===== config.mk =====
export PLATFORM = ihp-sg13g2
export DESIGN_NAME = keypad_scanner
export DESIGN_NICKNAME = d
export VERILOG_FILES = /design/src/rtl/keypad_scanner.sv
export SDC_FILE = /design/constraint.sdc
export NUM_CORES = 1
export LEC_CHECK = 0
export BUFFER_PORTS_ARGS = -buffer_cell sg13g2_buf_2
export CORE_UTILIZATION = 54
export CTS_CLUSTER_DIAMETER = 80
export CTS_CLUSTER_SIZE = 7
export DETAILED_ROUTE_END_ITERATION = 7
export PLACE_DENSITY = 0.79
export SETUP_SLACK_MARGIN = 0.02
export SLEW_MARGIN = 25
export SYNTH_ARGS = -nofsm -noshare
export SYNTH_HDL_FRONTEND = slang
export SYNTH_SLANG_ARGS = --single-unit

===== constraint.sdc =====
create_clock -name hwclk -period 2.1 [get_ports hwclk]
set_clock_uncertainty 0.05 [all_clocks]
set_input_delay 0.105 -clock hwclk [delete_from_list [all_inputs] [get_ports hwclk]]
set_output_delay 0.105 -clock hwclk [all_outputs]
set_load 0.02 [all_outputs]

===== src/rtl/keypad_scanner.sv =====
// rtl/keypad_scanner.sv - 3x3 keypad row scanner, frame debouncer and single-key code generator
// Optional build macro: KEYPAD_MULTIKEY_REJECT_EN
module keypad_scanner #(
    parameter int SCAN_DIV       = 12000,
    parameter int DEBOUNCE_SCANS = 20
) (
    input  logic       hwclk,
    input  logic       rst,
    output logic       keypad_r1,
    output logic       keypad_r2,
    output logic       keypad_r3,
    input  logic       keypad_c1,
    input  logic       keypad_c2,
    input  logic       keypad_c3,
    output logic [3:0] button,
    output logic       bstate,
    output logic       press,
    // `release` is a reserved word in SystemVerilog, hence the suffix
    output logic       release_pulse
);

    localparam int CNT_W = $clog2(SCAN_DIV);
    localparam int STB_W = $clog2(DEBOUNCE_SCANS + 1);

    typedef enum logic [1:0] {ROW1, ROW2, ROW3} scan_state_t;
    typedef enum logic {IDLE, HELD} key_state_t;

    scan_state_t      scan_state, scan_next;
    logic [CNT_W-1:0] slot_cnt, slot_cnt_next;
    logic [2:0]       row_n, row_n_next;
    logic             slot_last;

    logic [2:0]       col_meta, col_sync;
    logic [8:0]       raw_frame, raw_next, prev_frame, deb_frame, deb_next;
    logic [STB_W-1:0] stable_cnt, stable_next;
    logic             frame_done;

    key_state_t       key_state, key_next;
    logic [3:0]       key_code, button_next;
    logic             accept, single_key, press_next, release_next;

    assign slot_last = (slot_cnt == CNT_W'(SCAN_DIV - 1));

    always_comb begin
        scan_next     = scan_state;
        slot_cnt_next = slot_cnt + CNT_W'(1);
        if (slot_last) begin
            slot_cnt_next = '0;
            case (scan_state)
                ROW1:    scan_next = ROW2;
                ROW2:    scan_next = ROW3;
                default: scan_next = ROW1;
            endcase
        end
        case (scan_next)
            ROW1:    row_n_next = 3'b110;
            ROW2:    row_n_next = 3'b101;
            default: row_n_next = 3'b011;
        endcase
    end

    // Row drives are registered so they sit all-high through reset and track the state afterwards
    always_ff @(posedge hwclk or posedge rst) begin
        if (rst) begin
            scan_state <= ROW1;
            slot_cnt   <= '0;
            row_n      <= 3'b111;
        end else begin
            scan_state <= scan_next;
            slot_cnt   <= slot_cnt_next;
            row_n      <= row_n_next;
        end
    end

    assign keypad_r1 = row_n[0];
    assign keypad_r2 = row_n[1];
    assign keypad_r3 = row_n[2];

    always_ff @(posedge hwclk or posedge rst) begin
        if (rst) begin
            col_meta <= '0;
            col_sync <= '0;
        end else begin
            col_meta <= {keypad_c3, keypad_c2, keypad_c1};
            col_sync <= col_meta;
        end
    end

    // Frame bit index is 3*row + col, so key code is simply index + 1
    always_comb begin
        raw_next = raw_frame;
        if (slot_last) begin
            case (scan_state)
                ROW1:    raw_next[2:0] = ~col_sync;
                ROW2:    raw_next[5:3] = ~col_sync;
                default: raw_next[8:6] = ~col_sync;
            endcase
        end
        frame_done  = slot_last && (scan_state == ROW3);
        stable_next = stable_cnt;
        deb_next    = deb_frame;
        if (frame_done) begin
            if (raw_next == prev_frame) begin
                if (stable_cnt != STB_W'(DEBOUNCE_SCANS))
                    stable_next = stable_cnt + STB_W'(1);
            end else begin
                stable_next = STB_W'(1);
            end
            if (stable_next == STB_W'(DEBOUNCE_SCANS))
                deb_next = raw_next;
        end
    end

    always_ff @(posedge hwclk or posedge rst) begin
        if (rst) begin
            raw_frame  <= '0;
            prev_frame <= '0;
            deb_frame  <= '0;
            stable_cnt <= '0;
        end else begin
            raw_frame  <= raw_next;
            stable_cnt <= stable_next;
            deb_frame  <= deb_next;
            if (frame_done)
                prev_frame <= raw_next;
        end
    end

    // Key FSM looks at the next debounced frame so outputs land one cycle after frame completion
    always_comb begin
        key_code = 4'd0;
        for (int i = 8; i >= 0; i--) begin
            if (deb_next[i])
                key_code = 4'(i + 1);
        end
        single_key = (deb_next != 9'd0) && ((deb_next & (deb_next - 9'd1)) == 9'd0);
`ifdef KEYPAD_MULTIKEY_REJECT_EN
        accept = single_key;
`else
        accept = (deb_next != 9'd0);
`endif
    end

    always_comb begin
        key_next     = key_state;
        button_next  = button;
        press_next   = 1'b0;
        release_next = 1'b0;
        case (key_state)
            IDLE: begin
                if (accept) begin
                    key_next    = HELD;
                    button_next = key_code;
                    press_next  = 1'b1;
                end
            end
            default: begin
                if (deb_next == 9'd0) begin
                    key_next     = IDLE;
                    release_next = 1'b1;
                end
            end
        endcase
    end

    always_ff @(posedge hwclk or posedge rst) begin
        if (rst) begin
            key_state     <= IDLE;
            button        <= 4'd0;
            press         <= 1'b0;
            release_pulse <= 1'b0;
        end else begin
            key_state     <= key_next;
            button        <= button_next;
            press         <= press_next;
            release_pulse <= release_next;
        end
    end

    assign bstate = (key_state == HELD);

endmodule


==> impl_metrics.yaml, run 1 <==
synthesis:
  post-synth-top-area-cell: "dfrbpq_1"
  avgSynthCellArea_um2: 18.5
  ys_warn_count: 1
  syn-cell-area_um2: 5610
  synth.distinct_cells: 29
  yosys.area.top_type_share: 0.559
  yosys-top-cells-area: "dfrbpq_1, mux2_1, o21ai_1, xor2_1, nand2_1"
  synth-seq-cells: 64
  synthesis.nets: 308
  ys_seq_area_frac: 0.559
  syn_inst: 303
detailed_routing:
  postRouteAntennaNets: 0
  route.detailed.drc: 0
  vias: 2330
  finalWirelength_um: 8390
  wl_per_cell_um: 22.4
  via_per_inst: 6.23
  drtIter0Drc: 154
  drt_first_pass_iters: 4
global_route:
  grt_first_pass_wirelength_um: 13900
  grt_start_max_net_pins: 17
  grt-ovfl-total: 0
  gr-usage-all-layers: 0.0650
  grt_pass1_vias: 2246
  antenna_found_initial: 0
layout:
  final_cell_mix: "dfrbpq_1, buf_1, inv_1"
  areaGrowthSynthToFinish_pct: 16.1
  final_layout_size_suffix_gt1_frac: 0.131
  final_area_um2: 6510
  finalNetCount: 381
  mostFrequentLayoutCell: "dfrbpq_1"
  n_antenna_cell: 0
  final_util: 0.654
place:
  globalplace.congestion: 0.458
  portBuffers: 14
  dp_hpwl_um: 6030
  place_area_um2: 5890
worst_setup_path:
  arrival_ns: 2.16
  endpoint_kind: "flip-flop"
  critPathMaxStageDelay_ns: 0.21
  crit_slowest_cell: "dfrbpq_1"
  critPathRequiredTime_ns: 2.27
  path_cells: "nand2_1, nor4_2, buf_1, nand4_1, buf_4, o21ai_1, nand4_1, buf_2, nor4_2, nand2_2, buf_8, mux2_1, mux2_1"
  start_kind: "flip-flop"
  crit_type: "reg -> reg"
  critPathMaxFanout: 6
sta:
  rsz0062_at_grt: "yes"
  tns_ns: 0
  drv_fanout: 1
  slew_viol_final: 0
  hold_viol: 0
  period_share: 0.948
  relSlewSlack: 0.886
  min_period_ns: 1.99
  max_freq_mhz: 503
  setup_viol: 0
  tightest_slew_ns: 0.285
die:
  well_tap_count: 0
  die_w_um: 137
  die-height_um: 137
  die_area_um2: 18700
  core_area_um2: 9950
  rows: 26
  initial_core_util: 0.563
  pin_count: 15
pwr:
  power.leakage_uw: 0.262
  ir_worst_vdd_mv: 2.74
  p_total_uw: 2570
  power_density_nw_per_um2: 395
hold_path:
  hold_class: "reg -> reg"
clock_network:
  root_buffer: "buf_4"
  cts_buffer_depth: 2
  numCtsBuffers: 17
  insertion_delay_ns: 0.33
  clkTransAtPathRegs_ns: 0.03
  clkSinkCount: 64
  h-tree-depth: 4
  cts_tree: "built"
run_status:
  violations: "max-fanout violations"
  status: "finished with violations"
run:
  drv_cap: 0
-- timing repair --
action,4_1_cts,5_1_grt
gates resized for setup,1,8
pin swaps,1,13
setup endpoints to repair,11,21
hold buffers,3,1
setup buffers,1,13
hold endpoints to repair,3,1
-- through the flow --
stage / hold slack (ns) / instances / setup slack [ns]
5_1_grt: 0.152 / 374 / -0.0314
3_5_place_dp: 0.136 / 339 / -0.0210
4_1_cts: 0.000855 / 360 / 0.0229
2_1_floorplan: 0.0872 / 303 / 0.0250
3_3_place_gp: 0.135 / 339 / 0.0283
6_report: 0.143 / 374 / 0.110
-- cells by family after synthesis --
family	count (synthesis)	share of synthesized area
xor gates and xnor gates	24	0.0621
muxes	28	0.0912
and+or+nand+nor	107	0.171
DFF	64	0.559
buffers and inverters	36	0.0404
AOI/OAI and AO/OA	44	0.0760
-- Yosys cell counts --
cell type	count
a21o_1	4
a21oi_1	10
a221oi_1	2
a22oi_1	1
and2_1	7
buf_1	5
buf_2	1
buf_8	1
dfrbpq_1	64
inv_1	29
mux2_1	26
mux2_2	2
nand2_1	24
nand2_2	1
nand2b_1	8
nand3_1	6
nand4_1	6
nor2_1	22
nor2b_1	5
nor3_1	5
nor3_2	1
nor4_1	10
nor4_2	2
o21ai_1	27
or2_1	8
or3_1	1
or4_1	1
xnor2_1	11
xor2_1	13
-- worst max-delay path: cells and delay by family (launching register included) --
family                 cells  cell delay, ns
AND/OR/NAND/NOR            6            0.85
multiplexers               2            0.24
AO/OA/AOI/OAI              1            0.04
flip-flops                 1            0.21
buffers and inverters      4            0.49
-- routing by layer --
layer   wire, µm  vias up  global-route usage
Metal5        12        -                   0
Metal4       244        3            0.000979
Metal3      3600       63              0.0988
Metal2      4540     1044               0.169
Metal1         -     1220                   -
-- path summary, 6_finish.rpt --
path | to | start | depth (start not counted) | slack [ns]
worst max-delay path | button[0] | slot_cnt[6] | 13 | 0.11
worst min-delay path | col_sync[1] | col_meta[1] | 0 | 0.14
worst max register to register | button[0] | slot_cnt[6] | 13 | 0.11
worst min register to register | col_sync[1] | col_meta[1] | 0 | 0.14
max in group asynchronous | deb_frame[3] | rst | 5 | 1.09
min in group asynchronous | col_meta[0] | rst | 3 | 0.38
-- sequential cells by signal, summed over array words and instances (netlist names), 3 cells and up --
register and cells:
slot_cnt 14, deb_frame 9, prev_frame 9, raw_frame 9, stable_cnt 5, button 4
col_meta 3, col_sync 3, row_n 3
-- area by class of cell --
cell class,instances,area (µm²)
inverters,29,158
clock buffers,17,392
fillers,458,3440
flip-flops and latches,64,3140
repair buffers,61,548
multi-input cells,203,2270
-- power by group --
| group | switching (µW) | internal, µW |
|---|---|---|
| sequential | 3.71 | 1640 |
| combinational | 19.1 | 10.6 |
| clock | 322 | 573 |
| total | 345 | 2220 |
No activity file was read; power rests on OpenSTA's default activity.
==> run 2, diff against run 1 <==
--- a/config.mk
+++ b/config.mk
@@ -6,13 +6,14 @@
 export NUM_CORES = 1
 export LEC_CHECK = 0
 export BUFFER_PORTS_ARGS = -buffer_cell sg13g2_buf_2
+export CORE_ASPECT_RATIO = 1.1
 export CORE_UTILIZATION = 54
 export CTS_CLUSTER_DIAMETER = 80
 export CTS_CLUSTER_SIZE = 7
 export DETAILED_ROUTE_END_ITERATION = 7
 export PLACE_DENSITY = 0.79
 export SETUP_SLACK_MARGIN = 0.02
-export SLEW_MARGIN = 25
+export SLEW_MARGIN = 0
 export SYNTH_ARGS = -nofsm -noshare
 export SYNTH_HDL_FRONTEND = slang
 export SYNTH_SLANG_ARGS = --single-unit
==> run 2 against run 1 <==
Against the previous run: the run still ends with max-fanout violations unresolved; sequential share of layout area is 0.28 points higher; final cell count fell by 1.1%; first-iteration DRC count grew 10%; largest cell class unchanged; fmax rose by 4.2%; die area about the same; sequential power barely moved; via count down 3.4%; clock power is essentially flat; worst hold slack got worse by 0.10 ns.
==> impl_metrics.yaml, run 2 (synthesized netlist as in run 1, its figures left out) <==
layout:
  n_antenna_cell: 0
  areaGrowthSynthToFinish_pct: 15.3
  nFillCells: 473
  finalNetCount: 377
  final_cell_mix: "dfrbpq_1, buf_1, inv_1"
  final_util: 0.657
  mostFrequentLayoutCell: "dfrbpq_1"
  top_register: "slot_cnt"
  final_layout_size_suffix_gt1_frac: 0.143
  largest_reg_flops: 14
detailed_routing:
  via_per_inst: 6.08
  vias: 2251
  finalWirelength_um: 8390
  postRouteAntennaNets: 0
  wl_per_cell_um: 22.7
  drtIter0Drc: 170
  route.detailed.drc: 0
  drt_first_pass_iters: 4
pwr:
  swShare: 0.134
  power.leakage_uw: 0.253
  clkPwrFrac: 0.348
  power_density_nw_per_um2: 397
  p_seq_frac: 0.641
  ir_worst_vdd_mv: 3.48
  power.switching_uw: 343
  comb_power_share: 0.012
  p_total_uw: 2570
  intPower_uw: 2220
die:
  die_area_um2: 18800
  rows: 27
  die-height_um: 142
  initial_core_util: 0.570
  die_w_um: 132
  pin_count: 15
  well_tap_count: 0
  core_area_um2: 9850
sta:
  min_period_ns: 1.91
  hold_viol: 0
  period_share: 0.909
  drv_fanout: 1
  setup_viol: 0
  tightest_slew_ns: 0.238
  slew_viol_final: 0
  relSlewSlack: 0.905
  rsz0062_at_grt: "no"
  max_freq_mhz: 524
clock_network:
  cts_tree: "built"
  clkSinkCount: 64
  numCtsBuffers: 17
  cts_buffer_depth: 2
  root_buffer: "buf_4"
  insertion_delay_ns: 0.33
  h-tree-depth: 4
  clkTransAtPathRegs_ns: 0.03
worst_setup_path:
  r2r_cells: 11
  r2r-start: "slot_cnt[2]"
  r2r_slack_ns: 0.19
  critPathMaxFanout: 5
  start_kind: "flip-flop"
  arrival_ns: 2.07
  crit_start: "slot_cnt[2]"
  critPathRequiredTime_ns: 2.26
  crit_type: "reg -> reg"
  r2r_end: "deb_frame[3]"
  endpoint_kind: "flip-flop"
hold_path:
  hold_class: "in -> async"
global_route:
  grt_start_max_net_pins: 17
  antenna_found_initial: 0
  grt_pass1_vias: 2351
  grt-ovfl-total: 0
  grt_first_pass_wirelength_um: 13800
  gr-usage-all-layers: 0.0665
run_status:
  violations: "max-fanout violations"
  status: "finished with violations"
place:
  dp_hpwl_um: 6150
  globalplace.congestion: 0.457
  portBuffers: 14
run:
  drv_cap: 0
==> run 2: worst max-delay path by stage <==
stage                    to  slack [ns]  cells past startpoint
6_report       deb_frame[3]        0.19                     11
5_1_grt        deb_frame[7]       0.003                     11
4_1_cts           button[1]       0.005                     11
3_5_place_dp   deb_frame[3]       -0.12                     10
3_3_place_gp   deb_frame[4]       -0.02                     10
2_1_floorplan     button[0]        0.02                     10
==> run 2: layout make-up <==
class	instances	area, µm²	share of cell area
Multi-Input combinational cell	203	2280	0.353
Timing Repair Buffer	57	495	0.0766
Inverter	29	158	0.0244
Sequential cell	64	3140	0.485
Clock buffer	17	392	0.0606
==> run 2: through the flow <==
| step | TNS [ns] | area (µm²) | hold slack (ns) | setup WS (ns) | cells |
|---|---|---|---|---|---|
| finish | 0 | 6460 | 0.0396 | 0.191 | 370 |
| global route | 0 | 6460 | 0.0404 | 0.00348 | 370 |
| CTS | 0 | 6360 | 0.0386 | 0.00530 | 361 |
| detailed placement | -1.06 | 5880 | 0.134 | -0.119 | 339 |
| global placement | -0.0967 | 5880 | 0.135 | -0.0238 | 339 |
| floorplan | 0 | 5610 | 0.0872 | 0.0250 | 303 |
==> run 2: critical path: stages (launching register included) <==
cell and delay (ns):
dfrbpq_1 0.21, nand4_1 0.18, nor4_2 0.16, nand4_1 0.12
buf_2 0.13, mux2_2 0.18, xnor2_1 0.15, nor3_2 0.13
nand2_2 0.10, buf_2 0.12, buf_2 0.12, mux2_1 0.15
==> run 2: metal layers <==
layer	GRT usage	vias to the layer above	wire [µm]
Metal1	-	1209	-
Metal2	0.173	998	4740
Metal3	0.0986	44	3380
Metal4	0.00537	0	276
Metal5	0	-	0
==> run 2: repair_timing <==
| action | in CTS | in global routing |
|---|---|---|
| gates resized for setup | 1 | 9 |
| hold endpoints to repair | 3 | 0 |
| pin swaps | 2 | 10 |
| hold buffers | 3 | 0 |
| setup buffers | 2 | 9 |
| cloned | 0 | 0 |
| setup endpoints to repair | 19 | 20 |
==> run 2: power groups by stage <==
stage | clock network, µW | registers [µW] | logic [µW]
final | 892 | 1640 | 29.5
after global routing | 969 | 1640 | 32.8
after CTS | 908 | 1640 | 30.0
after detailed placement | 0 | 1660 | 26.6
after global placement | 0 | 1660 | 26.0
after floorplan | 0 | 1660 | 15.1
==> run 3, diff against run 2 <==
--- a/config.mk
+++ b/config.mk
@@ -11,7 +11,9 @@
 export CTS_CLUSTER_DIAMETER = 80
 export CTS_CLUSTER_SIZE = 7
 export DETAILED_ROUTE_END_ITERATION = 7
+export GPL_ROUTABILITY_DRIVEN = 0
 export PLACE_DENSITY = 0.79
+export REMOVE_ABC_BUFFERS = 1
 export SETUP_SLACK_MARGIN = 0.02
 export SLEW_MARGIN = 0
 export SYNTH_ARGS = -nofsm -noshare
==> run 3 against run 2 <==
Against the previous run: the run still ends with max-fanout violations unresolved; largest cell class unchanged; via count rose by 0.27%; fmax is 2.6% lower; cell area up 0.65%; count of clock-buffer cells in the layout is the same; total power down 0.25%.
==> impl_metrics.yaml, run 3 (synthesized netlist as in run 1, its figures left out) <==
run_status:
  status: "finished with violations"
  violations: "max-fanout violations"
layout:
  largest_reg_flops: 14
  mostFrequentLayoutCell: "dfrbpq_1"
  final_area_um2: 6510
  areaGrowthSynthToFinish_pct: 16.0
  final_layout_size_suffix_gt1_frac: 0.142
  final_util: 0.661
  n_antenna_cell: 0
  top_register: "slot_cnt"
  finalNetCount: 381
  final_cell_mix: "dfrbpq_1, buf_1, inv_1"
worst_setup_path:
  r2r_cells: 11
  critPathMaxFanout: 5
  crit_buf_inv: 2
  r2r-start: "slot_cnt[0]"
  r2r_end: "stable_cnt[1]"
  crit_slowest_cell: "or4_1"
  path_cells: "nand4_1, nor4_2, nand4_1, buf_2, o21ai_1, nand4_1, buf_2, or3_1, or2_1, or4_1, o21ai_1"
  worst_path_most_repeated_cell: "nand4_1"
  crit_type: "reg -> reg"
  critPathTopFamily: "simple AND/OR/NAND/NOR gates"
  critPathMaxStageDelay_ns: 0.26
  endpoint_kind: "flip-flop"
  r2r_slack_ns: 0.14
  critPathRequiredTime_ns: 2.25
  start_kind: "flip-flop"
  arrival_ns: 2.11
detailed_routing:
  route.detailed.drc: 0
  wl_per_cell_um: 21.9
  drtIter0Drc: 130
  finalWirelength_um: 8200
  via_per_inst: 6.03
  vias: 2257
  postRouteAntennaNets: 0
  drt_first_pass_iters: 4
sta:
  slew_viol_final: 0
  rsz0062_at_grt: "yes"
  relSlewSlack: 0.888
  min_period_ns: 1.96
  period_share: 0.934
  drv_fanout: 1
  hold_viol: 0
  tns_ns: 0
  max_freq_mhz: 510
  tightest_slew_ns: 0.282
  setup_viol: 0
global_route:
  antenna_found_initial: 0
  gr-usage-all-layers: 0.0655
  grt_start_max_net_pins: 17
  grt_pass1_vias: 2246
  grt_first_pass_wirelength_um: 13500
  grt-ovfl-total: 0
pwr:
  power.leakage_uw: 0.251
  swShare: 0.131
  intPower_uw: 2220
  ir_worst_vdd_mv: 3.22
  comb_power_share: 0.011
  power_density_nw_per_um2: 393
  p_seq_frac: 0.642
  clkPwrFrac: 0.346
  power.switching_uw: 336
place:
  place_area_um2: 5880
  portBuffers: 14
  dp_hpwl_um: 6000
die:
  die_w_um: 132
  die-height_um: 142
  rows: 27
  pin_count: 15
  well_tap_count: 0
  core_area_um2: 9850
  die_area_um2: 18800
  initial_core_util: 0.570
clock_network:
  clkTransAtPathRegs_ns: 0.03
  root_buffer: "buf_4"
  cts_tree: "built"
  numCtsBuffers: 17
  h-tree-depth: 4
  insertion_delay_ns: 0.33
  clkSinkCount: 64
  cts_buffer_depth: 2
run:
  drv_cap: 0
hold_path:
  hold_class: "in -> async"
[run 3: cell types whose count changed in the layout (fill, tap and decap cells not counted)]
| cell | previous run | this run |
|---|---|---|
| nand2b_2 | 0 | 1 |
| buf_2 | 22 | 20 |
| buf_4 | 3 | 1 |
| nor4_2 | 5 | 4 |
| buf_8 | 16 | 18 |
| buf_1 | 30 | 36 |
| dfrbpq_2 | 1 | 4 |
| dfrbpq_1 | 63 | 60 |
| mux2_2 | 4 | 3 |
| nor4_1 | 7 | 8 |
| mux2_1 | 24 | 25 |
| nand2b_1 | 8 | 7 |
[run 3: timing repair]
action,in CTS,in global routing
setup buffers,5,12
resized for setup,1,12
hold endpoints to repair,3,0
hold buffers,3,0
pin swaps,3,12
endpoints found under the setup margin,16,20
[run 3: layer usage]
layer	vias to the layer above	wire, µm	GRT usage
Metal5	-	9	0
Metal4	2	318	0
Metal3	52	3200	0.0903
Metal2	980	4680	0.185
Metal1	1223	-	-
[run 3: stage by stage]
stage               hold WS, ns  setup WS [ns]  power, µW  std cells
finish                  0.00692          0.139       2560        374
global route            0.00267        -0.0147       2640        374
CTS                     0.00738         0.0282       2570        362
detailed placement        0.134        -0.0863       1680        337
global placement          0.134        -0.0388       1680        337
floorplan                0.0872         -0.436       1670        296
[run 3: worst reg2reg max path: stages, from the launching register on]
cell      delay (ns)
dfrbpq_2        0.20
nand4_1         0.17
nor4_2          0.17
nand4_1         0.16
buf_2           0.13
o21ai_1         0.05
nand4_1         0.13
buf_2           0.12
or3_1           0.18
or2_1           0.12
or4_1           0.26
o21ai_1         0.10
[run 3: cell type report]
class | instances | area [µm²]
fill | 473 | 3340
sequential | 64 | 3140
multi-input combinational | 203 | 2280
timing repair buffer | 61 | 539
clock buffer | 17 | 392
inverter | 29 | 158
[run 3: how the worst max path moves through the flow]
stage | start | endpoint | slack, ns | depth (start not counted)
global placement | slot_cnt[0] | deb_frame[6] | -0.04 | 10
CTS | slot_cnt[0] | deb_frame[0] | 0.03 | 11
floorplan | slot_cnt[0] | button[0] | -0.44 | 9
global route | slot_cnt[0] | stable_cnt[3] | -0.01 | 11
finish | slot_cnt[0] | stable_cnt[1] | 0.14 | 11
detailed placement | slot_cnt[0] | deb_frame[7] | -0.09 | 10
[run 3: power by group through the flow]
| stage | combinational [µW] | sequential (µW) | clock [µW] |
|---|---|---|---|
| global placement | 25.6 | 1660 | 0 |
| detailed placement | 26.0 | 1660 | 0 |
| floorplan | 15.1 | 1660 | 0 |
| finish | 28.7 | 1640 | 886 |
| CTS | 29.5 | 1640 | 903 |
| global route | 32.5 | 1640 | 965 |
